$ cat src/rtl/dcache_ctrl.sv
// rtl/dcache_ctrl.sv - direct-mapped write-through, no-write-allocate data cache controller
module dcache_ctrl #(
    parameter int NUM_LINES   = 16,
    parameter int MEM_LATENCY = 5
) (
    input  logic         clk,
    input  logic         rst,
    input  logic         cpu_req,
    input  logic         cpu_we,
    input  logic [31:0]  cpu_addr,
    input  logic [31:0]  cpu_wdata,
    output logic [31:0]  cpu_rdata,
    output logic         cpu_ready,
    output logic [31:0]  mem_addr,
    output logic         mem_we,
    output logic [31:0]  mem_wdata,
    input  logic [127:0] mem_line,
    output logic [31:0]  hit_count,
    output logic [31:0]  miss_count
);

    localparam int IB = $clog2(NUM_LINES);
    localparam int TW = 28 - IB;
    localparam int CW = $clog2(MEM_LATENCY + 1);

    localparam logic [1:0] S_IDLE  = 2'd0;
    localparam logic [1:0] S_FILL  = 2'd1;
    localparam logic [1:0] S_WRITE = 2'd2;

    logic [1:0]           r_state;
    logic [CW-1:0]        r_cnt;
    logic [NUM_LINES-1:0] r_valid;
    logic [TW-1:0]        r_tag  [NUM_LINES];
    logic [127:0]         r_data [NUM_LINES];
    logic [27:0]          r_fill_addr;
    logic [31:0]          r_mem_addr;
    logic                 r_mem_we;
    logic [31:0]          r_mem_wdata;
    logic [31:0]          r_hit_count;
    logic [31:0]          r_miss_count;

    logic [IB-1:0]  w_idx;
    logic [TW-1:0]  w_tag;
    logic [1:0]     w_word;
    logic           w_hit;
    logic [127:0]   w_sel_line;
    logic [IB-1:0]  w_fidx;
    logic [TW-1:0]  w_ftag;
    logic           w_fill_done;
    logic [IB-1:0]  w_sidx;
    logic [TW-1:0]  w_stag;
    logic           w_st_hit;
    logic [127:0]   w_merged;
    logic           w_unused;

    assign w_idx      = cpu_addr[4+IB-1:4];
    assign w_tag      = cpu_addr[31:4+IB];
    assign w_word     = cpu_addr[3:2];
    assign w_hit      = r_valid[w_idx] && (r_tag[w_idx] == w_tag);
    assign w_sel_line = r_data[w_idx];
    assign w_unused   = ^cpu_addr[1:0];

    // Fill uses the address latched on entry so a moving cpu_addr cannot corrupt it.
    assign w_fidx      = r_fill_addr[IB-1:0];
    assign w_ftag      = r_fill_addr[27:IB];
    assign w_fill_done = (r_state == S_FILL) && (r_cnt == CW'(MEM_LATENCY));

    assign w_sidx   = r_mem_addr[4+IB-1:4];
    assign w_stag   = r_mem_addr[31:4+IB];
    assign w_st_hit = (r_state == S_WRITE) && r_valid[w_sidx] && (r_tag[w_sidx] == w_stag);

    always_comb begin
        cpu_rdata = 32'd0;
        case (w_word)
            2'd0:    cpu_rdata = w_sel_line[127:96];
            2'd1:    cpu_rdata = w_sel_line[95:64];
            2'd2:    cpu_rdata = w_sel_line[63:32];
            default: cpu_rdata = w_sel_line[31:0];
        endcase
    end

    always_comb begin
        w_merged = r_data[w_sidx];
        case (r_mem_addr[3:2])
            2'd0:    w_merged[127:96] = r_mem_wdata;
            2'd1:    w_merged[95:64]  = r_mem_wdata;
            2'd2:    w_merged[63:32]  = r_mem_wdata;
            default: w_merged[31:0]   = r_mem_wdata;
        endcase
    end

    always_comb begin
        cpu_ready = 1'b0;
        if (!rst) begin
            cpu_ready = (r_state == S_WRITE) ||
                        ((r_state == S_IDLE) && cpu_req && !cpu_we && w_hit);
        end
    end

    always_ff @(posedge clk) begin
        if (rst) begin
            r_state      <= S_IDLE;
            r_cnt        <= '0;
            r_valid      <= '0;
            r_fill_addr  <= '0;
            r_mem_addr   <= '0;
            r_mem_we     <= 1'b0;
            r_mem_wdata  <= '0;
            r_hit_count  <= '0;
            r_miss_count <= '0;
        end else begin
            case (r_state)
                S_IDLE: begin
                    if (cpu_req) begin
                        if (cpu_we) begin
                            r_mem_addr  <= cpu_addr;
                            r_mem_wdata <= cpu_wdata;
                            r_mem_we    <= 1'b1;
                            r_state     <= S_WRITE;
                        end else if (w_hit) begin
                            r_hit_count <= r_hit_count + 32'd1;
                        end else begin
                            r_mem_addr   <= {cpu_addr[31:4], 4'b0};
                            r_fill_addr  <= cpu_addr[31:4];
                            r_cnt        <= '0;
                            r_miss_count <= r_miss_count + 32'd1;
                            r_state      <= S_FILL;
                        end
                    end
                end
                S_FILL: begin
                    if (w_fill_done) begin
                        r_valid[w_fidx] <= 1'b1;
                        r_state         <= S_IDLE;
                    end else begin
                        r_cnt <= r_cnt + 1'b1;
                    end
                end
                S_WRITE: begin
                    r_mem_we <= 1'b0;
                    r_state  <= S_IDLE;
                end
                default: r_state <= S_IDLE;
            endcase
        end
    end

    // Tag/data arrays need no reset: the valid bits gate every use.
    always_ff @(posedge clk) begin
        if (!rst) begin
            if (w_fill_done) begin
                r_data[w_fidx] <= mem_line;
                r_tag[w_fidx]  <= w_ftag;
            end else if (w_st_hit) begin
                r_data[w_sidx] <= w_merged;
            end
        end
    end

    assign mem_addr   = r_mem_addr;
    assign mem_we     = r_mem_we;
    assign mem_wdata  = r_mem_wdata;
    assign hit_count  = r_hit_count;
    assign miss_count = r_miss_count;

endmodule

$ cat config.mk
export PLATFORM = asap7
export DESIGN_NAME = dcache_ctrl
export DESIGN_NICKNAME = d
export VERILOG_FILES = /design/src/rtl/dcache_ctrl.sv
export SDC_FILE = /design/constraint.sdc
export NUM_CORES = 2
export LEC_CHECK = 0
export BUFFER_PORTS_ARGS = -buffer_cell BUFx2_ASAP7_75t_R
export CAP_MARGIN = 40
export CORE_MARGIN = 1
export CORE_UTILIZATION = 44
export CORNER = TC
export CTS_CLUSTER_DIAMETER = 5
export DETAILED_ROUTE_END_ITERATION = 7
export GPL_TIMING_DRIVEN = 0
export MAX_ROUTING_LAYER = M5
export PLACE_DENSITY = 0.59
export SYNTH_ARGS = -nofsm -noshare
export SYNTH_HDL_FRONTEND = slang
export SYNTH_SLANG_ARGS = --single-unit
$ cat constraint.sdc
# times in ps, capacitances in fF
create_clock -name clk -period 1730 [get_ports clk]
set_input_delay 346 -clock clk [delete_from_list [all_inputs] [get_ports clk]]
set_output_delay 346 -clock clk [all_outputs]
set_load 10 [all_outputs]
==> summary.md <==
| Metric | Value |
|---|---|
| Status | `completed` |
| Average instance area after synthesis | `0.118 um2` |
| Final Cycle Share | `0.840` |
| Synth Warn # | `1` |
| Worst path most repeated cell | `BUFx2` |
| DRC Markers | `0` |
| Resized Gates After CTS | `0` |
| Detailed Route WL | `102000 um` |
| WP buf/inv | `9` |
| Hold Fails Final Rpt | `0` |
| Boundary Pins | `358` |
| Layout area overhead | `16.2%` |
| Top cell type by total area after synthesis | `DFFHQNx1` |
| H-tree levels | `5` |
| Hold depth | `1` |
| FF-to-FF End | `r_data[2][121]$_DFFE_PP_` |
| Global-route wire length before repair | `126000 um` |
| Main flop type after synthesis | `DFFHQNx1` |
| Commonest non-fill, non-tap cells in the layout | `DFFHQNx1, AO21x1, INVx1` |
| Num rows | `247` |
| Power per Cell Area | `2950 nW/um2` |
| LEAKAGE | `2500 nW` |
| Reg clk slew, reported paths | `11 ps` |
| Finished Layout Cells | `18.6k` |
| Setup CP Type | `input port to output pin` |
| Seq/Total Area, Yosys | `0.386` |
| Fillers | `23.6k` |
| Post-CTS setup buffers | `0` |
| Max Cap Viol | `0` |
| Inst Count DP | `17.7k` |
| Clock latency on the worst-skew pair | `153 ps` |
| Routability cong. | `0.921` |
| Die Ht | `69.0 um` |
| Mapped Cells | `16.6k` |
| GRT Overall Usage | `0.316` |
| Layout Skew | `17.7 ps` |
| Nets | `17.7k` |
| PortBufs | `354` |
| TritonCTS clock tree | `built` |
| Vias | `186k` |
| Sw frac | `0.228` |
| Area of the core | `4460 um2` |
| Data required, critical path | `1384 ps` |
| F_max | `688 MHz` |
| Slowest CP cell | `BUFx2` |
| Initial core utilization | `0.442` |
| Worst path top cell family by delay | `buffers and inverters` |
| Tightest Pin Transition | `203 ps` |
| Share of the synthesized area in the top cell type | `0.386` |
| Antenna diode count | `0` |
| Detail Placement HPWL | `76400 um` |
| Vias in the first global route | `140k` |
| Peak VDD IR | `0.00156 V` |
| Worst r2r path cells | `16` |
| Min Tclk post-route | `1453 ps` |
| GR Overflow Total | `0` |
| Gate power share | `0.084` |
| Library cells used by synthesis | `39` |
| R2r setup slk | `852 ps` |
| Flop pwr share | `0.270` |
| # clock sinks | `2614` |
| Post-route ant nets | `0` |
| Hold-fix buffers, CTS | `0` |
| Largest net degree at the start of global routing | `17` |
| Clk pwr share | `0.647` |
| Die area | `4750 um2` |
| Critical Path, Cell by Cell | `BUFx2, BUFx2, BUFx2, BUFx2, BUFx3, BUFx2, BUFx2, BUFx2, OA211x2, OR3x1, AND3x1, AO21x1, OAI21x1, OAI21x1, BUFx2` |
| Area contributors post-synth | `DFFHQNx1, OA21x2, AO21x1` |
| 1st-iter DRT viols | `5195` |
| Psw | `0.00154 W` |
| Via/cell ratio | `9.99` |
| Flops & latches, synth | `2614` |
| Fin Setup TNS | `0 ps` |
| Share of layout cells above drive strength 1 | `0.375` |
| Critical Path End Type | `output pin` |
| Post-synth net total | `16.8k` |
| Crit start category | `input port` |
| Wirelength per Cell | `5.46 um` |
| Async SR Flop Fraction | `0` |
| Internal power | `0.00522 W` |
| Die Width | `69.0 um` |
| TritonCTS buffer count | `449` |
| Commonest non-fill, non-tap cell in the layout | `DFFHQNx1` |
| Slew Limit Fails | `0` |
| DRT Pass-1 Iters | `6` |
| Hold crit path type | `register to register` |
| Share of the core filled with cells | `0.514` |
| Min-delay src | `r_tag[1][9]$_DFFE_PP_` |
| Maximum buffer depth of the clock tree | `4` |
| Max-slew headroom | `0.364` |
| Finish-stage setup viols | `0` |
| CTS Root Cell | `BUFx16f` |
| RSZ-0062 raised after global routing | `false` |
| CP peak stage delay | `76 ps` |
| Hold Path End | `r_tag[1][9]$_DFFE_PP_` |
| Arr. time, crit path | `1107 ps` |
| Area of the mapped netlist | `1970 um2` |
| Peak fanout along the critical path | `10` |
## layout make-up
cell class / count / area, um2 / area share
multi-input combinational: 9983 / 973 / 0.425
clock buffer: 680 / 246 / 0.108
buffer: 1630 / 131 / 0.0572
sequential: 2614 / 762 / 0.333
timing repair buffer: 354 / 25.8 / 0.0113
inverter: 2422 / 106 / 0.0462
clock inverter: 167 / 24.9 / 0.0108
tap: 743 / 21.7 / 0.00946
## flip-flops by register name, indices dropped and copies added (netlist names), named ones only
register and flops:
r_state 2, hit_count 32, r_fill_addr 28, r_data 2048, mem_wdata 32, mem_addr 32
r_cnt 3, miss_count 32, r_tag 384, r_valid 16, mem_we 1
## metrics by stage
step	total power, W	hold slack [ps]	worst slack, ps	instance area, um2
floorplan	0.00220	51.5	620	1970
global placement	0.00240	52.6	319	2020
detailed placement	0.00240	53.1	325	2020
CTS	0.00670	53.5	323	2290
global route	0.00679	54.2	301	2290
finish	0.00676	52.9	277	2290
## cell usage after synthesis (all sizes together) (33+ instances only)
cell type,count
AND2,151
AND3,680
AND4,50
AO21,2491
AO32,43
AOI21,395
BUF,1630
DFFHQN,2614
INV,2422
NAND2,1568
NOR2,67
OA21,2198
OA211,1364
OAI21,56
OR2,33
OR3,665
OR4,37
## worst max path at each step
stage | from | end | slack [ps] | depth (start not counted)
after floorplan | cpu_addr[5] | cpu_ready | 620 | 14
after global placement | cpu_addr[4] | cpu_rdata[3] | 319 | 15
after detailed placement | cpu_addr[4] | cpu_rdata[3] | 325 | 15
after CTS | cpu_addr[4] | cpu_rdata[3] | 323 | 15
after global routing | cpu_addr[4] | cpu_rdata[3] | 301 | 15
final | cpu_addr[4] | cpu_rdata[3] | 277 | 15
## routing by layer
metal,up-vias,wire length (um),global-route usage
M7,-,0,-
M6,0,0,-
M5,0,8670,0.120
M4,3977,17400,0.133
M3,20900,45600,0.473
M2,103000,29900,0.475
M1,57900,-,-
## power groups by stage
| stage | combinational [W] | clock [W] | sequential (W) |
|---|---|---|---|
| 2_1_floorplan | 0.000332 | 0 | 0.00187 |
| 3_3_place_gp | 0.000530 | 0 | 0.00187 |
| 3_5_place_dp | 0.000529 | 0 | 0.00187 |
| 4_1_cts | 0.000531 | 0.00434 | 0.00182 |
| 5_1_grt | 0.000548 | 0.00442 | 0.00182 |
| 6_report | 0.000566 | 0.00437 | 0.00182 |
## cells by family after synthesis
group                     Yosys count  synth area share
AOI/OAI and AO/OA                6636             0.341
buffers and inverters            4052             0.120
DFF                              2614             0.386
xor gates and xnor gates           31           0.00252
and+or+nand+nor                  3316             0.150
(Power assumes the default switching activity.)
